$ cat src/rtl/serial_frame_ctrl.sv
// Serial byte-to-frame assembler: packs 8 bytes (first byte in the LSBs) into a
// 64-bit frame with ack handshake, flush and idle timeout. Optional statistics under SERIAL_FRAME_STATS_EN.
module serial_frame_ctrl #(
    parameter int TIMEOUT = 16
) (
    input  logic        clk,
    input  logic        reset,
    input  logic [7:0]  din,
    input  logic        din_valid,
    output logic        din_ready,
    input  logic        flush,
    output logic [63:0] frame_out,
    output logic        frame_valid,
    input  logic        frame_ack,
    output logic [3:0]  byte_cnt,
`ifdef SERIAL_FRAME_STATS_EN
    output logic [15:0] frame_cnt,
    output logic [15:0] abort_cnt,
`endif
    output logic        abort
);

    typedef enum logic [1:0] {S_IDLE, S_FILL, S_FULL} state_t;

    localparam int            IW      = (TIMEOUT > 1) ? $clog2(TIMEOUT) : 1;
    localparam logic [IW-1:0] LP_LAST = IW'((TIMEOUT > 0) ? TIMEOUT - 1 : 0);

    state_t         r_state;
    state_t         w_state_next;
    logic [3:0]     r_byte_cnt;
    logic [63:0]    r_asm;
    logic [63:0]    r_frame_out;
    logic           r_frame_valid;
    logic           r_abort;
    logic [IW-1:0]  r_idle_cnt;

    logic           w_accept;
    logic           w_complete;
    logic           w_ack;
    logic           w_expire;
    logic [63:0]    w_asm_ins;

    // NOTE: every always_comb output gets a default first so no path leaves it unassigned (no latch).
    always_comb begin
        w_accept     = din_valid && (r_state != S_FULL) && !flush;
        w_complete   = w_accept && (r_byte_cnt == 4'd7);
        w_ack        = (r_state == S_FULL) && frame_ack && !flush;
        // An accept on the expiry edge wins over the timeout.
        w_expire     = (TIMEOUT > 0) && (r_state == S_FILL) && (r_idle_cnt == LP_LAST)
                       && !w_accept && !flush;
        w_asm_ins    = r_asm;
        w_asm_ins[{r_byte_cnt[2:0], 3'b000} +: 8] = din;
        w_state_next = r_state;

        if (flush) begin
            w_state_next = S_IDLE;
        end else begin
            case (r_state)
                S_IDLE:  if (w_accept) w_state_next = S_FILL;
                S_FILL: begin
                    if (w_complete)    w_state_next = S_FULL;
                    else if (w_expire) w_state_next = S_IDLE;
                end
                S_FULL:  if (w_ack) w_state_next = S_IDLE;
                default: w_state_next = S_IDLE;
            endcase
        end
    end

    // NOTE: sequential state uses non-blocking assignments so every register samples pre-edge values.
    always_ff @(posedge clk or posedge reset) begin
        if (reset) begin
            r_state       <= S_IDLE;
            r_byte_cnt    <= 4'd0;
            r_asm         <= 64'd0;
            r_frame_out   <= 64'd0;
            r_frame_valid <= 1'b0;
            r_abort       <= 1'b0;
            r_idle_cnt    <= '0;
        end else begin
            r_state       <= w_state_next;
            r_abort       <= w_expire;
            r_frame_valid <= (w_state_next == S_FULL);

            if (w_state_next == S_IDLE)
                r_byte_cnt <= 4'd0;
            else if (w_accept)
                r_byte_cnt <= r_byte_cnt + 4'd1;

            if (w_complete || (w_state_next == S_IDLE))
                r_asm <= 64'd0;
            else if (w_accept)
                r_asm <= w_asm_ins;

            if (w_complete)
                r_frame_out <= w_asm_ins;

            // Counter only advances while a partial frame sits idle.
            if (w_accept || (w_state_next != S_FILL))
                r_idle_cnt <= '0;
            else
                r_idle_cnt <= r_idle_cnt + 1'b1;
        end
    end

`ifdef SERIAL_FRAME_STATS_EN
    logic [15:0] r_frame_cnt;
    logic [15:0] r_abort_cnt;

    always_ff @(posedge clk or posedge reset) begin
        if (reset) begin
            r_frame_cnt <= 16'd0;
            r_abort_cnt <= 16'd0;
        end else begin
            if (w_ack)
                r_frame_cnt <= r_frame_cnt + 16'd1;
            if (w_expire && (r_abort_cnt != 16'hFFFF))
                r_abort_cnt <= r_abort_cnt + 16'd1;
        end
    end

    assign frame_cnt = r_frame_cnt;
    assign abort_cnt = r_abort_cnt;
`endif

    assign din_ready   = (r_state != S_FULL);
    assign frame_out   = r_frame_out;
    assign frame_valid = r_frame_valid;
    assign byte_cnt    = r_byte_cnt;
    assign abort       = r_abort;

endmodule

$ cat config.mk
export PLATFORM = ihp-sg13g2
export DESIGN_NAME = serial_frame_ctrl
export DESIGN_NICKNAME = d
export VERILOG_FILES = /design/src/rtl/serial_frame_ctrl.sv
export SDC_FILE = /design/constraint.sdc
export NUM_CORES = 1
export LEC_CHECK = 0
export ABC_CLOCK_PERIOD_IN_PS = 4600
export BUFFER_PORTS_ARGS = -buffer_cell sg13g2_buf_2
export CAP_MARGIN = 5
export CORE_ASPECT_RATIO = 0.6
export CORE_MARGIN = 20
export CORE_UTILIZATION = 60
export DETAILED_ROUTE_END_ITERATION = 8
export PLACE_DENSITY = 0.85
export SLEW_MARGIN = 20
export SYNTH_ARGS = -nofsm -noshare
export SYNTH_HDL_FRONTEND = slang
export SYNTH_SLANG_ARGS = --single-unit
export TNS_END_PERCENT = 10
$ cat constraint.sdc
create_clock -name clk -period 4.6 [get_ports clk]
set_input_delay 0 -clock clk [delete_from_list [all_inputs] [get_ports clk]]
set_output_delay 0 -clock clk [all_outputs]
set_load 0.01 [all_outputs]
==> out/metrics.yaml, run 1 <==
status: "finished, violations left"
failed_checks: "max-fanout violations"
ys_ff_latch: 131
crit_type: "flop to flop"
yosys.cell_types.count: 32
ys.warnings.count: 1
yosys.area_share.simple_pct: 10.0
cts.sinks: 131
worstSetupEndpointType: "flop"
p_per_area_mw_per_mm2: 225
design_area_mm2: 0.0137
synth_area_mm2: 0.0115
die_y_um: 147
multiInputGateArea_mm2: 0.00422
fmax_ghz: 0.500
ff_latch_area_mm2: 0.00642
drc: 0
rows: 27
crit_arrival_ns: 2.24
path_max_fanout: 8
grt_start_max_net_pins: 17
area_growth_pct: 18.9
fanout_violations: 1
synth_cells: 550
vias: 4618
p_clk_share_pct: 46.9
tap_cells: 0
yosysSeqAreaShare_pct: 55.8
synth_area_per_cell_um2: 20.9
synth_comb_area_leader: "multiplexers"
seq_power_share_pct: 50.4
p_leak_uw: 0.394
cts_made_buffers: 49
ant_nets: 0
drtPass1Iterations: 4
place_area_mm2: 0.0119
root_buffer: "buf_8"
dpl.cell_count: 641
grt_pass1_wl_um: 34400
final_cells: 705
wire_per_inst_um: 31.6
die_area_mm2: 0.0322
synth_compound_area_share_pct: 9.65
ir_drop_uv: 4010
busiest_layer: "Metal2"
path_clk_slew_ns: 0.02
n_antenna_cell: 0
drive_gt1_share_pct: 21.4
synthXorXnorAreaFrac_pct: 0.631
wirelength_um: 22300
fin_skew_ns: 0.0107
syn-num-nets: 563
use_metal4_pct: 0.264
clk_latency_ns: 0.37
drt-initial-drc-count: 338
crit_required_ns: 4.84
startpoint_type: "flop"
htreeDepth: 5
p_int_uw: 2600
rsz0062_at_grt: "no"
report.final.slew_viol_count: 0
place_hpwl_um: 15800
gp_congestion: 0.511
slew_headroom_pct: 77.9
switching_share_pct: 15.3
grt_pass1_vias: 4925
clockBufferDepth: 3
core-area_mm2: 0.0182
finalCriticalPeriod_ns: 2.00
grt_overflow: 0
initial_core_util_pct: 63.3
die_x_um: 219
maxCapViolations: 0
nFillCells: 732
fin_nets: 717
grtUsagemetal3_pct: 15.3
grt_usage_pct: 9.15
hp-class: "primary input to flop"
power.switching_uw: 469
hold_viol: 0
grtUsagemetal2_pct: 21.8
setup_viol: 0
avgViaCountPerCell: 6.55
antenna_found_initial: 0
numPortBuffers: 83
finalSetupTns_ns: 0
cts_tree: "built"
io_pins: 84
worst_pin_slew_ns: 0.553
synthMuxAreaShare_pct: 16.4
final.period_utilization_pct: 43.5
power_frac_comb_pct: 2.7
==> power groups by stage <==
| stage | sequential [uW] | combinational, uW | clock, uW |
|---|---|---|---|
| after floorplan | 1570 | 55.6 | 0 |
| after global placement | 1560 | 73.0 | 0 |
| after detailed placement | 1560 | 75.5 | 0 |
| after CTS | 1550 | 82.1 | 1450 |
| after global routing | 1550 | 89.6 | 1510 |
| final | 1550 | 83.2 | 1440 |
==> path summary, 6_finish.rpt <==
check	slack, ns	cells after the start	start	end
setup / recovery	2.60	7	byte_cnt[2]	frame_out[63]
hold / removal	0.06	5	frame_ack	byte_cnt[3]
setup reg to reg	2.60	7	byte_cnt[2]	frame_out[63]
hold reg to reg	0.30	2	frame_out[15]	frame_out[15]
max in group asynchronous	2.97	9	reset	frame_out[24]
min in group asynchronous	0.22	3	reset	frame_out[10]
==> routing by layer <==
layer / routed length (um) / share of wire, %
Metal2: 11400 / 51
Metal3: 10300 / 46
Metal4: 571 / 2.6
Metal5: 0 / 0
==> placed cells by master (no fill, tap or decap), drive strengths merged, types with 2 or more instances in the layout <==
master / count
mux2: 104
and2: 14
nor4: 2
nand3: 34
dfrbpq: 131
xnor2: 3
a22oi: 36
dlygate4sd3: 12
nand2: 9
o21ai: 33
nor3: 3
nor2: 45
nor2b: 9
buf: 205
a21oi: 44
nand4: 5
xor2: 2
inv: 8
==> state kept, by name (all words and copies together), names as in the netlist <==
| name | count |
|---|---|
| frame_out | 64 |
| r_asm | 56 |
| byte_cnt | 4 |
| r_idle_cnt | 4 |
| abort | 1 |
| frame_valid | 1 |
| r_state | 1 |
==> stage by stage <==
step           hold WS [ns]  utilization [%]  setup slack (ns)  power (uW)
2_1_floorplan        0.0527                -              2.15        1620
3_3_place_gp          0.152             65.7              2.71        1630
3_5_place_dp          0.159             65.7              2.61        1640
4_1_cts              0.0549             75.2              2.62        3080
5_1_grt              0.0844             75.2              2.51        3150
6_report             0.0638             75.2              2.60        3070
==> cell families after synthesis <==
logic type | after synthesis
AO/OA/AOI/OAI | 114
XOR/XNOR | 5
buffers and inverters | 70
flip-flops | 131
multiplexers | 104
AND/OR/NAND/NOR | 126
==> critical path: stages (launching register included) <==
cell and delay [ns]:
dfrbpq_1 0.23, nor2b_1 0.31, and4_1 0.38, buf_1 0.19, buf_1 0.18, buf_1 0.19, buf_1 0.20, mux2_1 0.20
==> synth_stat cells <==
cell	number	area share, %
a21oi_1	43	3.4
a21oi_2	1	0.13
a221oi_1	1	0.13
a22oi_1	36	3.4
and2_1	14	1.1
and4_1	1	0.13
buf_1	27	1.7
buf_2	15	1.2
buf_4	5	0.63
buf_8	18	3.7
dfrbpq_1	131	56
inv_1	4	0.19
inv_2	1	0.063
mux2_1	104	16
nand2_1	7	0.44
nand2_2	2	0.19
nand2b_1	1	0.079
nand3_1	34	2.7
nand3b_1	1	0.11
nand4_1	5	0.47
nor2_1	36	2.3
nor2_2	9	0.85
nor2b_1	7	0.55
nor2b_2	2	0.22
nor3_1	2	0.16
nor3_2	1	0.14
nor4_2	2	0.38
o21ai_1	33	2.6
or2_2	1	0.095
or4_1	1	0.13
xnor2_1	3	0.38
xor2_1	2	0.25
==> area by class of cell <==
cell class	count	area share [%]
flip-flops and latches	131	47.0
multi-input cells	349	30.9
clock buffers	49	11.0
repair buffers	168	10.8
inverters	5	0.212
clock inverters	3	0.119
==> repair_timing <==
item / in CTS / in global routing
setup buffers: 0 / 0
hold buffers: 12 / 0
endpoints found under the hold margin: 40 / 0
gates resized for setup: 0 / 0
(Power assumes the default switching activity.)
==> inputs of run 2 (changes only) <==
Settings changed: ABC_CLOCK_PERIOD_IN_PS 4600 to 1900, CORE_UTILIZATION 60 to 57, PLACE_DENSITY 0.85 to 0.81.
Clock period 4.6 ns to 1.9 ns, I/O delays scaled along.
==> out/metrics.yaml, run 2 (synthesized netlist as in run 1, its figures left out) <==
wl_metal4_um: 743
holdWs_ns: 0.0871
avgViaCountPerCell: 6.77
numPortBuffers: 83
r2r_slack_ns: 0.32
root_buffer: "buf_8"
initial_core_util_pct: 59.4
die_y_um: 150
worst_pin_slew_ns: 0.477
status: "finished, violations left"
cts.sinks: 131
ff2ff_path_depth: 7
place_hpwl_um: 16700
slowest_stage: "and4_1"
grt_pass1_vias: 5085
layout_common_cells: "dfrbpq_1 (131), mux2_1 (104), buf_2 (88), buf_1 (80), a21oi_1 (43)"
p_per_area_mw_per_mm2: 542
drive_gt1_share_pct: 22.0
crit_type: "flop to flop"
wl_metal3_um: 10800
hp-start: "frame_ack"
fanout_violations: 1
vias: 4861
ir_drop_uv: 5670
wl_metal2_um: 12100
critical_path.cell_chain: "buf_1 > and2_1 > and4_1 > buf_8 > buf_2 > buf_1 > mux2_1"
path_delay_family: "buffers and inverters"
area_growth_pct: 19.9
report.final.slew_viol_count: 0
crit_top_cell: "buf_1"
io_pins: 84
crit_required_ns: 2.14
antenna_found_initial: 0
cts_tree: "built"
failed_checks: "max-fanout violations"
setup_viol: 0
gp_congestion: 0.525
grt_pass1_wl_um: 36300
p_leak_uw: 0.457
cts_made_buffers: 49
maxCapViolations: 0
wire_per_inst_um: 32.9
dpl.cell_count: 654
final_cells: 718
rows: 28
worst-path-buf-inv: 4
htreeDepth: 5
finalSetupTns_ns: 0
die_x_um: 223
slew_headroom_pct: 81.0
die_area_mm2: 0.0335
ant_nets: 0
largest_reg_flops: 64
hp-class: "primary input to flop"
crit_arrival_ns: 1.82
final_util_pct: 71.2
fin_skew_ns: 0.00781
finalCriticalPeriod_ns: 1.58
r2r_start: "byte_cnt[0]"
max_stage_delay_ns: 0.32
fin_nets: 730
hold_viol: 0
core-area_mm2: 0.0194
n_antenna_cell: 0
holdPathStages: 5
rsz0062_at_grt: "no"
cts_resized: 0
r2r-end: "frame_out[4]"
fmax_ghz: 0.634
drt-initial-drc-count: 294
grt_usage_pct: 9.45
drtPass1Iterations: 5
worstSetupEndpointType: "flop"
clk_latency_ns: 0.37
grt_start_max_net_pins: 17
clockBufferDepth: 3
wirelength_um: 23600
grt_overflow: 0
drc: 0
holdPathEnd: "byte_cnt[3]"
worstSetupPathDepth: 7
final_common_cell: "dfrbpq_1"
final.period_utilization_pct: 83.1
path_clk_slew_ns: 0.02
startpoint_type: "flop"
tap_cells: 0
path_max_fanout: 8
==> run 2: cell types whose count changed in the layout (fill, tap and decap cells not counted), sizes merged <==
cell  delta
buf     +13
==> run 2: timing repair <==
action | 4_1_cts | 5_1_grt
setup buffers | 0 | 0
hold endpoints to repair | 44 | 0
hold buffers | 12 | 0
==> run 2: tightest hold or removal path, cell delays in order <==
cell	delay (ns)
buf_2	0.05
inv_1	0.05
a221oi_1	0.12
or2_2	0.14
nor2_1	0.05
==> run 2: layout make-up <==
class                   count  area (um2)
multi-input cells         349        4220
clock buffers              49        1500
flip-flops and latches    131        6420
fillers                   837        5570
repair buffers            181        1600
inverters                   5        30.8
clock inverters             3        16.3
==> run 2: per-stage QoR <==
stage | total power, uW | setup slack (ns) | instance area (um2)
after floorplan | 3920 | 0.546 | 11500
after global placement | 3960 | 0.514 | 12100
after detailed placement | 3970 | 0.357 | 12100
after CTS | 7490 | 0.329 | 13800
after global routing | 7640 | 0.230 | 13800
final | 7480 | 0.322 | 13800
==> run 2: metal layers <==
| metal | vias up | part of all wire, % | global-route usage, % |
|---|---|---|---|
| Metal2 | 2317 | 51 | 23.6 |
| Metal1 | 2396 | - | - |
| Metal3 | 148 | 46 | 15.2 |
| Metal4 | 0 | 3.1 | 0.150 |
| Metal5 | - | 0 | 0 |
==> run 2: how the worst max path moves through the flow <==
stage | from | slack, ns | end
4_1_cts | byte_cnt[0] | 0.33 | frame_out[4]
2_1_floorplan | reset | 0.55 | abort
3_5_place_dp | byte_cnt[0] | 0.36 | frame_out[4]
6_report | byte_cnt[0] | 0.32 | frame_out[4]
3_3_place_gp | byte_cnt[0] | 0.51 | frame_out[24]
5_1_grt | byte_cnt[0] | 0.23 | frame_out[4]
==> run 2: where the power goes <==
| group | switching, uW | internal [uW] |
|---|---|---|
| Combinational | 145 | 63.4 |
| Clock | 1020 | 2500 |
| Sequential | 4.61 | 3750 |
| Total | 1170 | 6310 |
==> inputs of run 3 (changes only) <==
Settings changed: ABC_AREA set to 1, ABC_CLOCK_PERIOD_IN_PS 1900 to 1300, CORE_UTILIZATION 57 to 52, PLACE_DENSITY 0.81 to 0.78.
Clock period 1.9 ns to 1.3 ns, I/O delays scaled along.
==> out/metrics.yaml, run 3 <==
crit_arrival_ns: 1.55
p_per_area_mw_per_mm2: 771
rows: 30
startpoint: "byte_cnt[1]"
hp-class: "primary input to async pin"
maxCapViolations: 0
path_clk_slew_ns: 0.03
synth.most_common_cell: "dfrbpq_1"
rsz0062_at_grt: "yes"
numPortBuffers: 83
n_antenna_cell: 0
grt_start_max_net_pins: 17
finalCriticalPeriod_ns: 1.30
cts.sinks: 139
cts_tree: "built"
yosysSeqAreaShare_pct: 57.2
worst_pin_slew_ns: 0.364
setup_viol: 1
switching_share_pct: 16.3
yosys.cell_types.count: 19
synth_top_area_share_pct: 57.2
cts_made_buffers: 49
busiest_layer: "Metal2"
area_growth_pct: 26.1
synth_area_leader_cell: "dfrbpq_1"
vias: 5710
fmax_ghz: 0.767
drc: 0
grtUsagemetal3_pct: 14.7
grt_usage_pct: 9.07
layout_setup_ws_ns: -0.00433
layout_common_cells: "dfrbpq_1 (135), nand3_1 (132), nand2_1 (118), buf_2 (113), buf_1 (68)"
core-area_mm2: 0.0221
synth_flop_cell: "dfrbpq_1"
die_area_mm2: 0.0370
gp_congestion: 0.509
ys.warnings.count: 1
clockBufferDepth: 3
ys_ff_latch: 139
antenna_found_initial: 0
htreeDepth: 5
p_total_uw: 11600
fanout_violations: 1
grt_overflow: 0
r2r_start: "byte_cnt[1]"
final_common_cell: "dfrbpq_1"
grtUsagemetal2_pct: 22.4
p_clk_share_pct: 45.2
wire_per_inst_um: 29.7
grt_pass1_vias: 5603
p_leak_uw: 0.572
final.period_utilization_pct: 100
cp-endpoint: "r_asm[6]"
startpoint_type: "flop"
final_util_pct: 67.9
hold_viol: 0
drtPass1Iterations: 5
ff2ff_path_depth: 7
die_y_um: 157
report.final.slew_viol_count: 0
p_int_uw: 9690
final_cells: 872
r2r-end: "r_asm[6]"
synth_area_mm2: 0.0119
grt_pass1_wl_um: 38600
power_frac_comb_pct: 4.5
synth_area_leaders: "dfrbpq_1 (57%), nand3_1 (10%), mux2_1 (9.8%)"
die_x_um: 235
fin_nets: 876
root_buffer: "buf_8"
path_max_fanout: 8
crit_type: "flop to flop"
tap_cells: 0
use_metal4_pct: 0.134
drive_gt1_share_pct: 24.1
syn-num-nets: 668
wirelength_um: 25900
synth_area_per_cell_um2: 18.2
fin_skew_ns: 0.0105
slew_headroom_pct: 85.5
dpl.cell_count: 801
place_hpwl_um: 18400
worstSetupEndpointType: "flop"
power.switching_uw: 1880
r2r_slack_ns: -0.004
seq_power_share_pct: 50.4
ir_drop_uv: 21300
drt-initial-drc-count: 416
initial_core_util_pct: 53.9
failed_checks: "max-fanout violations, negative setup slack"
crit_required_ns: 1.54
synth.top_cells.by_count: "dfrbpq_1 (139), nand3_1 (132), nand2_1 (126)"
status: "finished, violations left"
avgViaCountPerCell: 6.55
clk_latency_ns: 0.37
ant_nets: 0
io_pins: 84
synth_cells: 655
run 3: worst min-delay path by stage:
stage | cells past startpoint | startpoint | endpoint
3_3_place_gp | 1 | abort | abort
2_1_floorplan | 3 | flush | r_state[0]
6_report | 3 | reset | frame_out[61]
5_1_grt | 3 | reset | frame_out[61]
3_5_place_dp | 1 | abort | abort
4_1_cts | 3 | reset | frame_out[61]
run 3: critical path, stage by stage (launching register included):
cell and delay (ns):
dfrbpq_2 0.20, buf_1 0.12, nor2_1 0.14, nand2_2 0.17
buf_2 0.16, o21ai_1 0.19, nand3_1 0.15, nand2_1 0.06
run 3: layout make-up:
| cell class | instances | area (um2) |
|---|---|---|
| clock buffer | 49 | 1500 |
| clock inverter | 11 | 59.9 |
| fill | 978 | 7090 |
| inverter | 28 | 161 |
| multi-input combinational | 438 | 4380 |
| sequential | 139 | 6820 |
| timing repair buffer | 207 | 2090 |
run 3: repair_timing:
action / CTS / global route
resized for setup: 16 / 58
hold buffers: 3 / 0
pin swaps: 0 / 23
endpoints found under the setup margin: 41 / 109
endpoints found under the hold margin: 3 / 0
setup buffers: 0 / 8
run 3: power by group through the flow:
stage	registers [uW]	clock network, uW	logic, uW
floorplan	5870	0	287
global placement	5870	0	370
detailed placement	5870	0	386
CTS	5830	5240	410
global route	5830	5450	548
finish	5830	5230	515
run 3: kinds of logic (layout without fill, tap and decap cells):
logic type	after synthesis	count (layout)	synth area share (%)
compound gates	68	68	5.37
buf+inv	78	295	6.65
flops	139	139	57.2
mux	64	64	9.76
simple gates	306	306	21.0
run 3: stage by stage:
| stage | setup slack, ns | setup TNS, ns | instance area, um2 | hold WS (ns) |
|---|---|---|---|---|
| 2_1_floorplan | 0.0175 | 0 | 11900 | 0.161 |
| 3_3_place_gp | 0.0508 | 0 | 13000 | 0.234 |
| 3_5_place_dp | -0.0583 | -0.409 | 13000 | 0.236 |
| 4_1_cts | -0.00168 | -0.00195 | 14600 | 0.00910 |
| 5_1_grt | -0.0684 | -2.80 | 15000 | 0.0271 |
| 6_report | -0.00433 | -0.00433 | 15000 | 0.0224 |
run 3: routing by layer:
metal,part of all wire [%],vias to the layer above,wire length (um)
Metal5,0.19,-,49
Metal4,5.0,7,1310
Metal3,45,240,11500
Metal2,50,2705,13000
Metal1,-,2758,-
